===== config.mk =====
export PLATFORM = ihp-sg13g2
export DESIGN_NAME = array_unpacker
export DESIGN_NICKNAME = d
export VERILOG_FILES = /design/src/rtl/array_unpacker.sv
export SDC_FILE = /design/constraint.sdc
export NUM_CORES = 1
export LEC_CHECK = 0
export BUFFER_PORTS_ARGS = -buffer_cell sg13g2_buf_2
export CAP_MARGIN = 15
export CELL_PAD_IN_SITES_DETAIL_PLACEMENT = 1
export CELL_PAD_IN_SITES_GLOBAL_PLACEMENT = 1
export CORE_ASPECT_RATIO = 0.6
export CORE_MARGIN = 20
export CORE_UTILIZATION = 25
export DETAILED_ROUTE_END_ITERATION = 10
export GPL_TIMING_DRIVEN = 0
export PLACE_DENSITY = 0.51
export SETUP_SLACK_MARGIN = 0.1
export SYNTH_ARGS = -nofsm -noshare
export SYNTH_HDL_FRONTEND = slang
export SYNTH_SLANG_ARGS = --single-unit

===== constraint.sdc =====
create_clock -name clk -period 1.28 [get_ports clk]
set_clock_uncertainty 0.1 [all_clocks]
set_input_delay 0 -clock clk [delete_from_list [all_inputs] [get_ports clk]]
set_output_delay 0 -clock clk [all_outputs]
set_load 0.05 [all_outputs]

===== src/rtl/array_unpacker.sv =====
// Array unpacker: captures one flattened array and streams its elements out.
// Define UNPACK_REVERSE_EN to emit elements last-to-first.
module array_unpacker #(
   parameter int DATA_W  = 4,
   parameter int MAX_LEN = 4,
   parameter int LEN_W   = 3
) (
   input  logic                      clk,
   input  logic                      rst,
   input  logic                      in_valid,
   output logic                      in_ready,
   input  logic [LEN_W-1:0]          in_len,
   input  logic [MAX_LEN*DATA_W-1:0] in_data,
   output logic                      out_valid,
   input  logic                      out_ready,
   output logic [DATA_W-1:0]         out_data,
   output logic [LEN_W-1:0]          out_idx,
   output logic                      out_last,
   output logic                      len_err
);

   typedef enum logic {IDLE, STREAM} state_e;

   state_e                    state_q, state_d;
   logic [MAX_LEN*DATA_W-1:0] buf_q, buf_d;
   logic [LEN_W-1:0]          end_q, end_d;
   logic [LEN_W-1:0]          idx_q, idx_d;
   logic [DATA_W-1:0]         data_q, data_d;
   logic                      last_q, last_d;
   logic                      err_q, err_d;

   logic                      len_ok;
   logic [LEN_W-1:0]          first_idx;
   logic [LEN_W-1:0]          final_idx;
   logic [LEN_W-1:0]          next_idx;

   function automatic logic [DATA_W-1:0] elem(
      input logic [MAX_LEN*DATA_W-1:0] v,
      input logic [LEN_W-1:0]          i
   );
      logic [DATA_W-1:0] r;
      r = '0;
      for (int k = 0; k < MAX_LEN; k++) begin
         if (i == LEN_W'(k)) r = v[k*DATA_W +: DATA_W];
      end
      return r;
   endfunction

   assign in_ready  = (state_q == IDLE) && !rst;
   assign out_valid = (state_q == STREAM);
   assign out_data  = data_q;
   assign out_idx   = idx_q;
   assign out_last  = last_q;
   assign len_err   = err_q;

   assign len_ok = (in_len != '0) && (in_len <= LEN_W'(MAX_LEN));

   // end_q holds the index of the beat that closes the array
`ifdef UNPACK_REVERSE_EN
   assign first_idx = in_len - LEN_W'(1);
   assign final_idx = '0;
   assign next_idx  = idx_q - LEN_W'(1);
`else
   assign first_idx = '0;
   assign final_idx = in_len - LEN_W'(1);
   assign next_idx  = idx_q + LEN_W'(1);
`endif

   always_comb begin
      state_d = state_q;
      buf_d   = buf_q;
      end_d   = end_q;
      idx_d   = idx_q;
      data_d  = data_q;
      last_d  = last_q;
      err_d   = 1'b0;
      unique case (state_q)
         IDLE: begin
            if (in_valid && in_ready) begin
               if (len_ok) begin
                  state_d = STREAM;
                  buf_d   = in_data;
                  end_d   = final_idx;
                  idx_d   = first_idx;
                  data_d  = elem(in_data, first_idx);
                  last_d  = (first_idx == final_idx);
               end else begin
                  err_d = 1'b1;
               end
            end
         end
         STREAM: begin
            if (out_ready) begin
               if (last_q) begin
                  state_d = IDLE;
                  last_d  = 1'b0;
               end else begin
                  idx_d  = next_idx;
                  data_d = elem(buf_q, next_idx);
                  last_d = (next_idx == end_q);
               end
            end
         end
         default: state_d = IDLE;
      endcase
   end

   always_ff @(posedge clk) begin
      if (rst) begin
         state_q <= IDLE;
         buf_q   <= '0;
         end_q   <= '0;
         idx_q   <= '0;
         data_q  <= '0;
         last_q  <= 1'b0;
         err_q   <= 1'b0;
      end else begin
         state_q <= state_d;
         buf_q   <= buf_d;
         end_q   <= end_d;
         idx_q   <= idx_d;
         data_q  <= data_d;
         last_q  <= last_d;
         err_q   <= err_d;
      end
   end

endmodule


After elaboration in Yosys (flattened, before gate mapping)

Cells that the tools add are included.

Shifts and indexed selects: 0
Multiply operators: 0
Equal/unequal tests: 8
Add/sub/neg operators: 2
Div/mod/pow operators: 0
Reduce and logical (&&, ||, !) cells: 11
Order comparisons: 1
Mux-type cells: 25
Bitwise logic cells: 2

Operators by type and width:

| kind                                                   | number |
|---|---|
| 2-to-1 mux 4 bit                                       | 8 |
| 2-to-1 mux 3 bit                                       | 4 |
| 2-to-1 mux 1 bit                                       | 9 |
| case mux 4 bit (2 select lines)                        | 1 |
| == test 3 x 2 -> 1 bit (second input constant)         | 2 |
| logical NOT 3 bit                                      | 2 |
| inequality test 2 bit (second input constant)          | 3 |
| case mux 3 bit (2 select lines)                        | 1 |
| AND reduction 3 bit                                    | 2 |
| case mux 1 bit (2 select lines)                        | 2 |
| AND reduction 4 bit                                    | 1 |
| adder 3 x 1 -> 3 bit (second input constant)           | 1 |
| == test 3 x 1 -> 1 bit (second input constant)         | 1 |
| == test 3 bit                                          | 1 |
| less-or-equal comparator 3 bit (second input constant) | 1 |
| logical AND 1 bit                                      | 3 |
| nonzero test 3 bit                                     | 1 |
| OR reduction 3 bit                                     | 1 |
| subtractor 3 x 1 -> 3 bit (second input constant)      | 1 |
| inequality test 2 x 1 -> 1 bit (second input constant) | 1 |
| NOT 1 bit                                              | 2 |
| logical NOT 1 bit                                      | 1 |

Bits in writable memories: 0
Flip-flop bits (word level): 29
Output and inout bits: 11
Word-level logic and storage cells: 56
Latch bits: 0
Memories kept: 0
ROM bits: 0
Input port bits: 23

Depth between registers and ports, before layout

Gate-level depths: netlist of the first run.

Depth after elaboration: 9
Depth in mapped cells: 7
Mapped depth without buffers: 4

Worst setup path after synthesis of the first run

Ideal clock, no wire load.

Path type: flip-flop to flip-flop
Start: reg state_q, in the netlist out_valid
End: reg end_q[1]
Stages on the path, launching flop included: 8
Setup slack: -78 ps
Arrival time: 1132 ps
Data required time: 1054 ps
Library setup time: 126 ps
Path buffers: 3
Period minus slack after synthesis: 1358 ps
Cell sequence: dfrbpq_1 buf_8 nor2_2 and4_1 buf_8 buf_8 nand2_1 a21oi_1

Word-level cells in the longest chain between the ends: 4

RTL lines:

| element                              | RTL line | text |
|---|---|---|
| start, declared                      | 24       | `state_e state_q, state_d;` |
| start signal, assigned               | 118      | `state_q <= state_d;` |
| NOT 1 bit (no source line)           | -        |  |
| logical AND 1 bit                    | 49       | `assign in_ready = (state_q == IDLE) && !rst;` |
| named net in_ready                   | 11       | `output logic in_ready,` |
| logical AND 1 bit                    | 79       | `if (in_valid && in_ready) begin` |
| AND reduction 3 bit (no source line) | -        |  |
| end signal, assigned                 | 120      | `end_q <= end_d;` |
| end, declared                        | 26       | `logic [LEN_W-1:0] end_q, end_d;` |

The timed path passes the listed nets, and every way through them passes these cells.
A chain may end at the register's enable or synchronous reset.

Worst setup path after layout of the first run

Start: reg idx_q[1], in the netlist out_idx[1]
End: reg last_q, in the netlist out_last

Word-level cells in the longest chain between the ends: 5

RTL lines:

| element                         | RTL line | text |
|---|---|---|
| start, declared                 | 27       | `logic [LEN_W-1:0] idx_q, idx_d;` |
| start signal, assigned          | 121      | `idx_q <= idx_d;` |
| adder 3 x 1 -> 3 bit            | 66       | `assign next_idx = idx_q + LEN_W'(1);` |
| == test 3 bit                   | 100      | `last_d = (next_idx == end_q);` |
| 2-to-1 mux 1 bit                | 94       | `if (last_q) begin` |
| 2-to-1 mux 1 bit                | 93       | `if (out_ready) begin` |
| case mux 1 bit (2 select lines) | 77       | `unique case (state_q)` |
| end signal, assigned            | 123      | `last_q <= last_d;` |
| end, declared                   | 29       | `logic last_q, last_d;` |

Every way passes these cells. The select of a mux whose other input is x is not followed.

==> results of run 1 <==
-- cell usage after synthesis, drive strengths merged (4+ instances only) --
cell and count:
a21oi 25, a221oi 9, buf 12, dfrbpq 29, inv 7, mux2 5
nand2 37, nand3 5, nor2 9, nor2b 4, nor3 6, o21ai 7
xnor2 4
-- kinds of logic (layout without fill, tap and decap cells) --
family	after synthesis	after routing	synth area share [%]
AO/OA/AOI/OAI	42	42	15.4
XOR/XNOR	4	4	2.06
buffers and inverters	19	129	7.41
flip-flops	29	29	50.5
multiplexers	5	5	3.22
other	1	29	0.258
AND/OR/NAND/NOR	72	72	21.2
-- critical path, delay by kind of cell, from the launching register on --
family	cells	cell delay, ns
DFF	1	0.21
and+or+nand+nor	1	0.19
muxes	1	0.18
AOI/OAI and AO/OA	1	0.15
xor gates and xnor gates	1	0.10
buffers and inverters	1	0.09
-- final cells by class --
class,count,area [um^2],area share (%)
timing repair buffer,98,1280,27.4
buffer,12,259,5.53
sequential,29,1430,30.4
multi-input combinational,123,1320,28.2
clock inverter,3,16.3,0.348
tie,29,210,4.49
clock buffer,9,131,2.78
inverter,7,39.9,0.851
-- metrics by stage --
stage / instances / util, % / setup TNS [ns] / hold WS [ns]
final: 310 / 43.2 / 0 / 0.0385
after global routing: 310 / 43.2 / 0 / 0.0395
after CTS: 296 / 40.1 / 0 / 0.0318
after detailed placement: 245 / 32.0 / -3.54 / 0.0701
after global placement: 233 / 31.2 / 0 / 0.0652
after floorplan: 200 / - / 0 / -0.0217
-- power breakdown --
part / switching [uW] / total (uW) / internal (uW)
Sequential: 17.0 / 1290 / 1280
Clock: 240 / 504 / 264
Combinational: 158 / 346 / 188
Total: 415 / 2140 / 1730
-- worst paths after layout --
check / from / endpoint
max: out_idx[1]$_SDFFE_PP0P_ / out_last$_SDFFE_PP0P_
min: in_len[0] / out_last$_SDFFE_PP0P_
max reg2reg: out_idx[1]$_SDFFE_PP0P_ / out_last$_SDFFE_PP0P_
min reg2reg: end_q[2]$_SDFFE_PP0P_ / end_q[2]$_SDFFE_PP0P_
-- placed cells by master, fill, tap and decap left out, types with 10 or more instances in the layout --
cell	count
sg13g2_a21oi_1	14
sg13g2_buf_8	10
sg13g2_buf_1	25
sg13g2_tiehi	29
sg13g2_buf_4	11
sg13g2_dlygate4sd3_1	25
sg13g2_nand2_2	20
sg13g2_dfrbpq_1	26
sg13g2_nand2_1	17
sg13g2_a21oi_2	11
sg13g2_buf_2	41
-- state kept, by name, summed over array words and instances, names as in the netlist --
register and cells:
end_q 3, out_last 1, out_idx 3, out_data 4, buf_q 16, len_err 1
out_valid 1
-- what timing repair did --
item	CTS	global route
pin swaps	8	21
hold buffers	25	0
endpoints found under the hold margin	23	0
resized for setup	31	34
setup buffers	14	14
endpoints found under the setup margin	24	24
-- layer usage --
layer   wire, um  GRT usage (%)
Metal2      3740           10.9
Metal3      3760           9.06
Metal4        69          0.111
Metal5         0              0
==> PnR_summary.wiki, run 1 <==
{| class="wikitable"
! Metric !! Value
|-
| Run status || finished, final reports clean
|-
| Antenna violations before repair || 0
|-
| Largest net degree at the start of global routing || 9
|-
| Top Ports || 34
|-
| Number of core rows || 21
|-
| Total placed instance area || 3480 um^2
|-
| Mean area per synthesized cell || 16.4 um^2
|-
| Core area || 10900 um^2
|-
| Crit path launch type || register
|-
| Critical Path RT || approximately 1.3 ns
|-
| Number of unique standard cell types used by synthesis || 28
|-
| Count of vias placed by the detailed router || around 1500
|-
| Total clock buffers created by CTS || 9
|-
| Global placement routability congestion || 0.487
|-
| GRT Residual Overflow || 0
|-
| Number of sinks driven by the clock tree || 29
|-
| Biggest area consumer among synthesized cells || sg13g2_dfrbpq_1
|-
| Clock input transition at the sequential cells of the worst setup and hold paths || about 0.040 ns
|-
| Total die area || roughly 22000 um^2
|-
| Setup slack of the worst register-to-register path || roughly 0.12 ns
|-
| Fraction of final layout cells with drive strength greater than 1 || 35.2%
|-
| Slack of the critical path || 0.124 ns
|-
| DRC violations left || 0
|-
| CTS Buffer Depth || 2
|-
| Antenna cells || 0
|-
| First-iteration detailed-routing DRC count || 60
|-
| Total routing usage reported by global routing || slightly below 5%
|-
| Data arrival time of the worst path || 1.14 ns
|-
| DIE HEIGHT || 122 um
|-
| Vias in the first global route || 1722
|-
| Setup Crit Path Kind || register to register
|-
| Die Wd || 177 um
|-
| Top FF cell, synth || sg13g2_dfrbpq_1
|-
| Clock period minus final worst setup slack || 1.16 ns
|-
| Net total in the final layout || roughly 330
|-
| Via count normalized by instance count || 4.91
|-
| Tapcell Cnt || 0
|-
| Crit path capture type || register
|-
| First-pass GRT wire length || 11.4 mm
|-
| Cell types occupying the most area after synthesis || sg13g2_dfrbpq_1 50%, sg13g2_nand2_1 9.3%, sg13g2_a21oi_1 8.1%, sg13g2_a221oi_1 4.6%, sg13g2_buf_8 3.4%
|-
| Fill cell total of the finished layout || 738
|-
| Cell count after synthesis || 172
|-
| Pwr/cell area || ~460 nW/um^2
|-
| Flops & latches, synth || 29
|-
| CP max stage delay || 0.21 ns
|-
| Area growth from synthesis to final layout || 66.6%
|-
| H-tree levels || 3
|-
| Tcrit/Tclk final || 90.3%
|-
| Depth of the worst hold-timing path || 5
|-
| Peak Freq || 865 MHz
|-
| Worst path slowest cell || sg13g2_dfrbpq_2
|-
| Type of the worst min-delay path || primary input to register
|-
| Worst-Margin Slew || 0.199 ns
|-
| Routed wire per std cell || 24.4 um
|-
| Synth top area share || 50.5%
|-
| Setup repair after global routing missed its margin || true
|-
| Post-route antenna net violation count || 0
|-
| Total of warnings raised by yosys || 1
|-
| Number of failing setup endpoints in the final timing report || 0
|-
| Sum of net half-perimeters after detailed placement || 5.56 mm
|-
| Static Leak || between 0.4 and 0.5 uW
|-
| Number of detailed-route iterations in the first pass || 4
|-
| Initial Util || 25.9%
|-
| Register-to-Register Path Depth || 5
|-
| Clock tree from TritonCTS || done
|-
| List of cells traversed by the critical path || buf_2 -> xnor2_1 -> mux2_1 -> or4_1 -> a221oi_1
|-
| Wire length reported by the detailed router || 7.58 mm
|-
| Number of pins exceeding their max-slew limit in the final report || 0
|-
| Skew-Pair Late Insertion Delay || 0.23 ns
|-
| Mapped cell area || roughly 2800 um^2
|-
| Sequential element share of the synthesized area || 50.5%
|-
| Headroom to the max-slew limit || 92.1%
|-
| Hold Vio Cnt, Final || 0
|-
| Number of max-fanout violations in the final report || 0
|-
| Post-Layout Inst Area || 4690 um^2
|-
| Setup WS pre-CTS || -0.375 ns
|-
| Worst voltage drop across the vdd grid || 0.0147 V
|-
| Clock root cell || sg13g2_buf_4
|-
| Maximum fanout along the worst path || 3
|-
| Max_cap viols || 0
|-
| Total power after layout || between 2000 and 2500 uW
|-
| I/O Buffers || 33
|}
No activity file was read; power rests on OpenSTA's default activity.
==> run 2: changes to the inputs <==
--- a/config.mk
+++ b/config.mk
@@ -5,6 +5,7 @@
 export SDC_FILE = /design/constraint.sdc
 export NUM_CORES = 1
 export LEC_CHECK = 0
+export ABC_AREA = 1
 export BUFFER_PORTS_ARGS = -buffer_cell sg13g2_buf_2
 export CAP_MARGIN = 15
 export CELL_PAD_IN_SITES_DETAIL_PLACEMENT = 1
@@ -14,7 +15,7 @@
 export CORE_UTILIZATION = 25
 export DETAILED_ROUTE_END_ITERATION = 10
 export GPL_TIMING_DRIVEN = 0
-export PLACE_DENSITY = 0.51
+export PLACE_DENSITY = 0.56
 export SETUP_SLACK_MARGIN = 0.1
 export SYNTH_ARGS = -nofsm -noshare
 export SYNTH_HDL_FRONTEND = slang
==> run 2 against run 1 <==
Against the previous run: sequential power about the same; first-iteration DRC count is 20% lower; sequential share of layout area rose by 3.9 points; wire length down 0.32%; maximum frequency rose by 0.39%; total power is 3.0% lower; utilization is 2.6 points lower; hold slack better by 0.013 ns; critical path depth increased by 4; register-to-register slack hardly changed.
==> PnR_summary.wiki, run 2 <==
{| class="wikitable"
! Metric !! Value
|-
| Run status || finished, final reports clean
|-
| Fill cell total of the finished layout || 752 (+1.9%)
|-
| Number of failing setup endpoints in the final timing report || 0 (unchanged)
|-
| Slack of the critical path || 0.128 ns (+0.00448 ns)
|-
| First-iteration detailed-routing DRC count || 48 (-20%)
|-
| Net total in the final layout || 335 (+0.90%)
|-
| Total routing usage reported by global routing || 5.10% (+0.14 points)
|-
| Die Wd || 176 um (-0.35%)
|-
| CTS Buffer Depth || 2 (unchanged)
|-
| Total of warnings raised by yosys || 1 (unchanged)
|-
| Tapcell Cnt || 0 (unchanged)
|-
| Post-route antenna net violation count || 0 (unchanged)
|-
| Amount of wire on Metal3 after detailed routing || 4.06 mm (+7.7%)
|-
| RR Startpoint || out_valid$_SDFF_PP0_
|-
| Sequential element share of the synthesized area || 50.9% (+0.46 points)
|-
| Antenna cells || 0 (unchanged)
|-
| Number of detailed-route iterations in the first pass || 4 (unchanged)
|-
| Vias in the first global route || 1812 (+5.2%)
|-
| Maximum fanout along the worst path || 8 (+5)
|-
| Clock tree from TritonCTS || done
|-
| Static Leak || 0.376 uW (-6.0%)
|-
| Synth top cells by count || 33 x sg13g2_a21oi_1, 31 x sg13g2_nand2_1, 29 x sg13g2_dfrbpq_1
|-
| Total clock buffers created by CTS || 9 (unchanged)
|-
| Skew-Pair Late Insertion Delay || 0.23 ns (about the same)
|-
| Flops & latches, synth || 29 (unchanged)
|-
| Total power after layout || 2080 uW (-3.0%)
|-
| Global placement routability congestion || 0.492 (+0.99%)
|-
| Worst-Margin Slew || 0.231 ns (+0.0320 ns)
|-
| Commonest cells after routing, fill and taps aside || 38 x sg13g2_buf_2, 32 x sg13g2_a21oi_1, 31 x sg13g2_inv_1
|-
| Headroom to the max-slew limit || 90.8% (-1.3 points)
|-
| List of cells traversed by the critical path || nor3_2 -> nand3_1 -> buf_4 -> buf_16 -> nand2_2 -> buf_8 -> buf_1 -> o21ai_1 -> a21oi_1
|-
| I/O Buffers || 32 (-3.0%)
|-
| First-pass GRT wire length || 11.6 mm (+1.4%)
|-
| Flip-flop count of the largest register, all copies and words added || 16 (unchanged)
|-
| Routed wire per std cell || 24.1 um (-1.3%)
|-
| Clock input transition at the sequential cells of the worst setup and hold paths || 0.04 ns (about the same)
|-
| Register ranked first by flip-flop count || buf_q
|-
| Core area || 10300 um^2 (-5.4%)
|-
| Sum of net half-perimeters after detailed placement || 5.78 mm (+3.8%)
|-
| Worst voltage drop across the vdd grid || 0.00845 V (-43%)
|-
| GRT Residual Overflow || 0 (unchanged)
|-
| Clock root cell || sg13g2_buf_4
|-
| Tcrit/Tclk final || 90.0% (-0.35 points)
|-
| Data arrival time of the worst path || 1.15 ns (about the same)
|-
| Antenna violations before repair || 0 (unchanged)
|-
| Area growth from synthesis to final layout || 49.3%
|-
| Number of sinks driven by the clock tree || 29 (unchanged)
|-
| Synth top area share || 50.9% (+0.46 points)
|-
| Crit path launch type || register
|-
| Cell count after synthesis || 196 (+14%)
|-
| Reg-to-reg endpoint || out_last$_SDFFE_PP0P_
|-
| Pwr/cell area || 499 nW/um^2 (+9.2%)
|-
| Hold Vio Cnt, Final || 0 (unchanged)
|-
| Setup slack of the worst register-to-register path || 0.13 ns (about the same)
|-
| H-tree levels || 3 (unchanged)
|-
| Largest net degree at the start of global routing || 9 (unchanged)
|-
| Type of the worst min-delay path || primary input to register
|-
| Number of unique standard cell types used by synthesis || 19 (-32%)
|-
| Top Ports || 34 (unchanged)
|-
| Worst setup path end || out_last$_SDFFE_PP0P_
|-
| Wire length reported by the detailed router || 7.55 mm (-0.32%)
|-
| Metal4 wire length || 41 um (-41%)
|-
| Via count normalized by instance count || 4.93 (+0.28%)
|-
| Cell with the most instances after synthesis || sg13g2_a21oi_1
|-
| Setup Crit Path Kind || register to register
|-
| Metal2 Routed Length || 3.46 mm (-7.7%)
|-
| Top FF cell, synth || sg13g2_dfrbpq_1
|-
| Setup TNS || 0 ns (unchanged)
|-
| Number of core rows || 20 (-4.8%)
|-
| DRC violations left || 0 (unchanged)
|-
| Max_cap viols || 0 (unchanged)
|-
| Number of max-fanout violations in the final report || 0 (unchanged)
|-
| Worst setup path start || out_valid$_SDFF_PP0_
|-
| Mean area per synthesized cell || 14.2 um^2 (-13%)
|-
| Worst path slowest cell || sg13g2_dfrbpq_2
|-
| Biggest area consumer among synthesized cells || sg13g2_dfrbpq_1
|-
| Count of vias placed by the detailed router || 1542 (+1.2%)
|-
| Initial Util || 27.2% (+1.2 points)
|-
| Number of pins exceeding their max-slew limit in the final report || 0 (unchanged)
|-
| Clock period minus final worst setup slack || 1.15 ns (-0.00448 ns)
|-
| Cell types occupying the most area after synthesis || sg13g2_dfrbpq_1 51%, sg13g2_a21oi_1 11%, sg13g2_nand2_1 8.1%, sg13g2_o21ai_1 6.5%, sg13g2_inv_1 5.5%
|-
| Setup repair after global routing missed its margin || true
|-
| CP max stage delay || 0.19 ns (-0.02 ns)
|-
| Total die area || 21500 um^2 (-0.66%)
|-
| Crit path capture type || register
|-
| Fraction of final layout cells with drive strength greater than 1 || 23.3% (-12 points)
|-
| Register-to-Register Path Depth || 9 (+4)
|-
| Critical Path RT || 1.28 ns (+0.02 ns)
|-
| Hold Startpoint || rst
|-
| Mapped cell area || 2790 um^2 (-0.90%)
|-
| Setup WS pre-CTS || -0.234 ns (+0.140 ns)
|-
| Most common cell after layout, fill and taps aside || sg13g2_buf_2
|-
| DIE HEIGHT || 122 um (-0.31%)
|-
| Peak Freq || 868 MHz (+0.39%)
|}
==> run 2: changes by cell type after synthesis, moves of 5 or more <==
cell,previous run,this run
sg13g2_a21oi_1,25,33
sg13g2_nand2_1,36,31
sg13g2_mux2_1,5,0
sg13g2_o21ai_1,7,20
sg13g2_a221oi_1,9,0
sg13g2_inv_1,7,28
sg13g2_nand3_1,5,12
==> run 2: timing repair <==
item / 4_1_cts / 5_1_grt
gates resized for setup: 17 / 14
endpoints found under the setup margin: 28 / 21
endpoints found under the hold margin: 26 / 0
setup buffers: 6 / 5
hold buffers: 25 / 0
pin swaps: 5 / 8
==> run 2: worst min-delay path by stage <==
stage | cells past startpoint | slack [ns] | end
floorplan | 1 | -0.03 | end_q[0]$_SDFFE_PP0P_
global placement | 3 | 0.07 | len_err$_SDFF_PP0_
detailed placement | 2 | 0.06 | out_idx[1]$_SDFFE_PP0P_
CTS | 3 | 0.04 | out_data[0]$_SDFFE_PP0P_
global route | 3 | 0.04 | out_data[0]$_SDFFE_PP0P_
finish | 3 | 0.05 | out_data[0]$_SDFFE_PP0P_
==> run 2: cell type report <==
class	count	area, um^2	area share, %
sequential	29	1430	34.3
multi-input combinational	131	1190	28.6
timing repair buffer	77	969	23.2
tie	29	210	5.05
inverter	28	152	3.66
clock buffer	9	131	3.13
buffer	7	68.9	1.65
clock inverter	3	16.3	0.392
==> run 2: cell families after synthesis <==
kind of cell,after synthesis,synth area share (%)
xor+xnor,2,1.04
compound gates,53,17.2
other cells,1,0.260
buf+inv,35,7.87
simple gates,76,22.7
flops,29,50.9
==> run 2: stage by stage <==
| step | instance area, um^2 | utilization (%) | hold WS, ns | instances |
|---|---|---|---|---|
| after floorplan | 2990 | - | -0.0279 | 224 |
| after global placement | 3280 | 32.0 | 0.0713 | 256 |
| after detailed placement | 3350 | 32.6 | 0.0623 | 265 |
| after CTS | 4030 | 39.3 | 0.0358 | 308 |
| after global routing | 4170 | 40.6 | 0.0415 | 313 |
| final | 4170 | 40.6 | 0.0519 | 313 |
==> run 2: metal layers <==
layer | part of all wire (%) | track usage [%] | up-vias
Metal5 | 0 | 0 | -
Metal4 | 0.54 | 0 | 0
Metal3 | 54 | 10.0 | 8
Metal2 | 46 | 10.4 | 669
Metal1 | - | - | 865
==> run 2: worst max-delay path: cells and delay by family, from the launching register on <==
family          cells  cell delay (ns)
compound gates      2             0.14
buf+inv             4             0.34
flops               1             0.19
simple gates        3             0.24
==> run 2: report_power, final <==
part           switching [uW]  internal, uW  total [uW]
logic                     143           134         276
clock network             234           263         498
registers                17.5          1290        1300
==> run 3: changes to the inputs <==
==> constraint.sdc (replaced) <==
create_clock -name clk -period 1.28 [get_ports clk]
set_clock_uncertainty 0.1 [all_clocks]
set_input_delay 0.256 -clock clk [delete_from_list [all_inputs] [get_ports clk]]
set_output_delay 0.256 -clock clk [all_outputs]
set_load 0.05 [all_outputs]
==> run 3 against run 2 <==
Against the previous run: largest cell class unchanged; wire length decreased by 1.4%; register-to-register slack about the same; maximum frequency is 1.6% lower; via count is 2.9% lower; cell count fell by 6.4%; setup slack lost 0.019 ns.
==> PnR_summary.wiki, run 3 (synthesis gave the netlist of run 2 again) <==
{| class="wikitable"
! Metric !! Value
|-
| List of cells traversed by the critical path || buf_4 -> buf_16 -> nor3_2 -> nand3_1 -> buf_4 -> buf_16 -> nand2_2 -> nand2_2 -> buf_8 -> nand2_1 -> a21oi_2
|-
| Post-Layout Inst Area || 3930 um^2 (-5.7%)
|-
| Peak Freq || 854 MHz (-1.6%)
|-
| Sum of net half-perimeters after detailed placement || 5.78 mm (unchanged)
|-
| H-tree levels || 3 (unchanged)
|-
| Global placement routability congestion || 0.492 (unchanged)
|-
| Initial Util || 27.2% (unchanged)
|-
| Total clock buffers created by CTS || 9 (unchanged)
|-
| Worst-Margin Slew || 0.208 ns (-0.0230 ns)
|-
| Setup TNS || 0 ns (unchanged)
|-
| Amount of wire on Metal3 after detailed routing || 4.05 mm (-0.22%)
|-
| Headroom to the max-slew limit || 91.7% (+0.92 points)
|-
| Type of the worst min-delay path || primary input to register
|-
| Run status || finished, final reports clean
|-
| Fraction of final layout cells with drive strength greater than 1 || 29.0% (+5.7 points)
|-
| Clock input transition at the sequential cells of the worst setup and hold paths || 0.04 ns (about the same)
|-
| Core area || 10300 um^2 (unchanged)
|-
| Wire length reported by the detailed router || 7.45 mm (-1.4%)
|-
| Critical Path RT || 1.28 ns (about the same)
|-
| Net total in the final layout || 315 (-6.0%)
|-
| Total die area || 21500 um^2 (unchanged)
|-
| Setup Crit Path Kind || primary input to register
|-
| Register ranked first by flip-flop count || buf_q
|-
| Number of detailed-route iterations in the first pass || 3 (-1)
|-
| Via count normalized by instance count || 5.11 (+3.7%)
|-
| Number of failing setup endpoints in the final timing report || 0 (unchanged)
|-
| Number of pins exceeding their max-slew limit in the final report || 0 (unchanged)
|-
| Vias in the first global route || 1703 (-6.0%)
|-
| Clock tree from TritonCTS || done
|-
| Setup repair after global routing missed its margin || true
|-
| First-iteration detailed-routing DRC count || 58 (+21%)
|-
| Crit path capture type || register
|-
| Flip-flop count of the largest register, all copies and words added || 16 (unchanged)
|-
| Count of vias placed by the detailed router || 1497 (-2.9%)
|-
| Antenna violations before repair || 0 (unchanged)
|-
| Skew-Pair Late Insertion Delay || 0.23 ns (about the same)
|-
| CP max stage delay || 0.11 ns (-0.08 ns)
|-
| Number of sinks driven by the clock tree || 29 (unchanged)
|-
| First-pass GRT wire length || 11.0 mm (-5.0%)
|-
| Pwr/cell area || 523 nW/um^2 (+4.8%)
|-
| DIE HEIGHT || 122 um (unchanged)
|-
| Data arrival time of the worst path || 1.18 ns (+0.03 ns)
|-
| Crit path launch type || primary input
|-
| CTS Buffer Depth || 2 (unchanged)
|-
| Antenna cells || 0 (unchanged)
|-
| Maximum fanout along the worst path || 8 (unchanged)
|-
| Hold Vio Cnt, Final || 0 (unchanged)
|-
| Tapcell Cnt || 0 (unchanged)
|-
| Total placed instance area || 3350 um^2 (unchanged)
|-
| Max_cap viols || 0 (unchanged)
|-
| Metal2 Routed Length || 3.39 mm (-2.0%)
|-
| Die Wd || 176 um (unchanged)
|-
| Number of core rows || 20 (unchanged)
|-
| Most common cell after layout, fill and taps aside || sg13g2_buf_2
|-
| Area growth from synthesis to final layout || 40.9%
|-
| Largest net degree at the start of global routing || 9 (unchanged)
|-
| Total routing usage reported by global routing || 4.90% (-0.20 points)
|-
| Top Ports || 34 (unchanged)
|-
| Tcrit/Tclk final || 91.5% (+1.5 points)
|-
| Fill cell total of the finished layout || 773 (+2.8%)
|-
| Routed wire per std cell || 25.4 um (+5.3%)
|-
| Clock period minus final worst setup slack || 1.17 ns (+0.0189 ns)
|-
| Worst path slowest cell || sg13g2_buf_4
|-
| Clock root cell || sg13g2_buf_4
|-
| Post-layout utilization of the core || 38.3% (-2.3 points)
|-
| Static Leak || 0.387 uW (+2.9%)
|-
| I/O Buffers || 32 (unchanged)
|-
| Number of max-fanout violations in the final report || 0 (unchanged)
|-
| Worst voltage drop across the vdd grid || 0.00477 V (-44%)
|-
| Post-route antenna net violation count || 0 (unchanged)
|-
| Number of buffers added to fix hold violations after cts || 0 (-100%)
|-
| Commonest cells after routing, fill and taps aside || 35 x sg13g2_buf_2, 31 x sg13g2_inv_1, 29 x sg13g2_a21oi_1, 29 x sg13g2_tiehi
|-
| DRC violations left || 0 (unchanged)
|-
| GRT Residual Overflow || 0 (unchanged)
|-
| Metal4 wire length || 7 um (-83%)
|}
==> run 3: cell count changes in the layout (fill, tap and decap cells not counted), sizes merged <==
cell	delta
buf	+5
dlygate4sd3	-25
==> run 3: stage by stage <==
stage	setup slack, ns	hold WS [ns]	cells	power, uW
after detailed placement	-0.490	0.179	265	1510
after floorplan	0.118	0.166	224	1430
after CTS	0.107	0.0788	283	2030
final	0.109	0.0971	293	2060
after global placement	-0.128	0.180	256	1510
after global routing	0.0535	0.0834	293	2140
==> run 3: metal layers <==
layer / global-route usage, % / up-vias / share of wire, %
Metal1: - / 826 / -
Metal2: 9.47 / 662 / 45
Metal3: 10.0 / 7 / 54
Metal4: 0 / 2 / 0.094
Metal5: 0 / - / 0.054
==> run 3: final timing paths <==
check / start / to / slack, ns / cells past startpoint
min: rst / out_idx[1]$_SDFFE_PP0P_ / 0.1 / 2
max reg2reg: out_valid$_SDFF_PP0_ / out_data[1]$_SDFFE_PP0P_ / 0.13 / 9
min reg2reg: buf_q[5]$_SDFFE_PP0P_ / buf_q[5]$_SDFFE_PP0P_ / 0.19 / 2
max: rst / out_data[1]$_SDFFE_PP0P_ / 0.11 / 11
==> run 3: power breakdown <==
group	internal [uW]	switching, uW
combinational	111	142
sequential	1290	17.0
clock	263	234
==> run 3: layout make-up <==
class / count / area (um^2) / share of cell area [%]
Clock buffer: 9 / 131 / 3.32
Timing Repair Buffer: 57 / 666 / 16.9
Multi-Input combinational cell: 131 / 1230 / 31.3
Inverter: 28 / 152 / 3.88
Buffer: 7 / 98.0 / 2.49
Tie cell: 29 / 210 / 5.35
Sequential cell: 29 / 1430 / 36.3
Clock inverter: 3 / 16.3 / 0.415
==> run 3: what timing repair did <==
item | CTS | global route
setup buffers | 6 | 10
pin swaps | 4 | 11
cloned | 0 | 0
resized for setup | 21 | 33
setup endpoints to repair | 28 | 23
==> run 3: critical path: cells and delay by family <==
kind / cells / cell delay, ns
AO/OA/AOI/OAI: 1 / 0.07
buffers and inverters: 5 / 0.45
AND/OR/NAND/NOR: 5 / 0.40
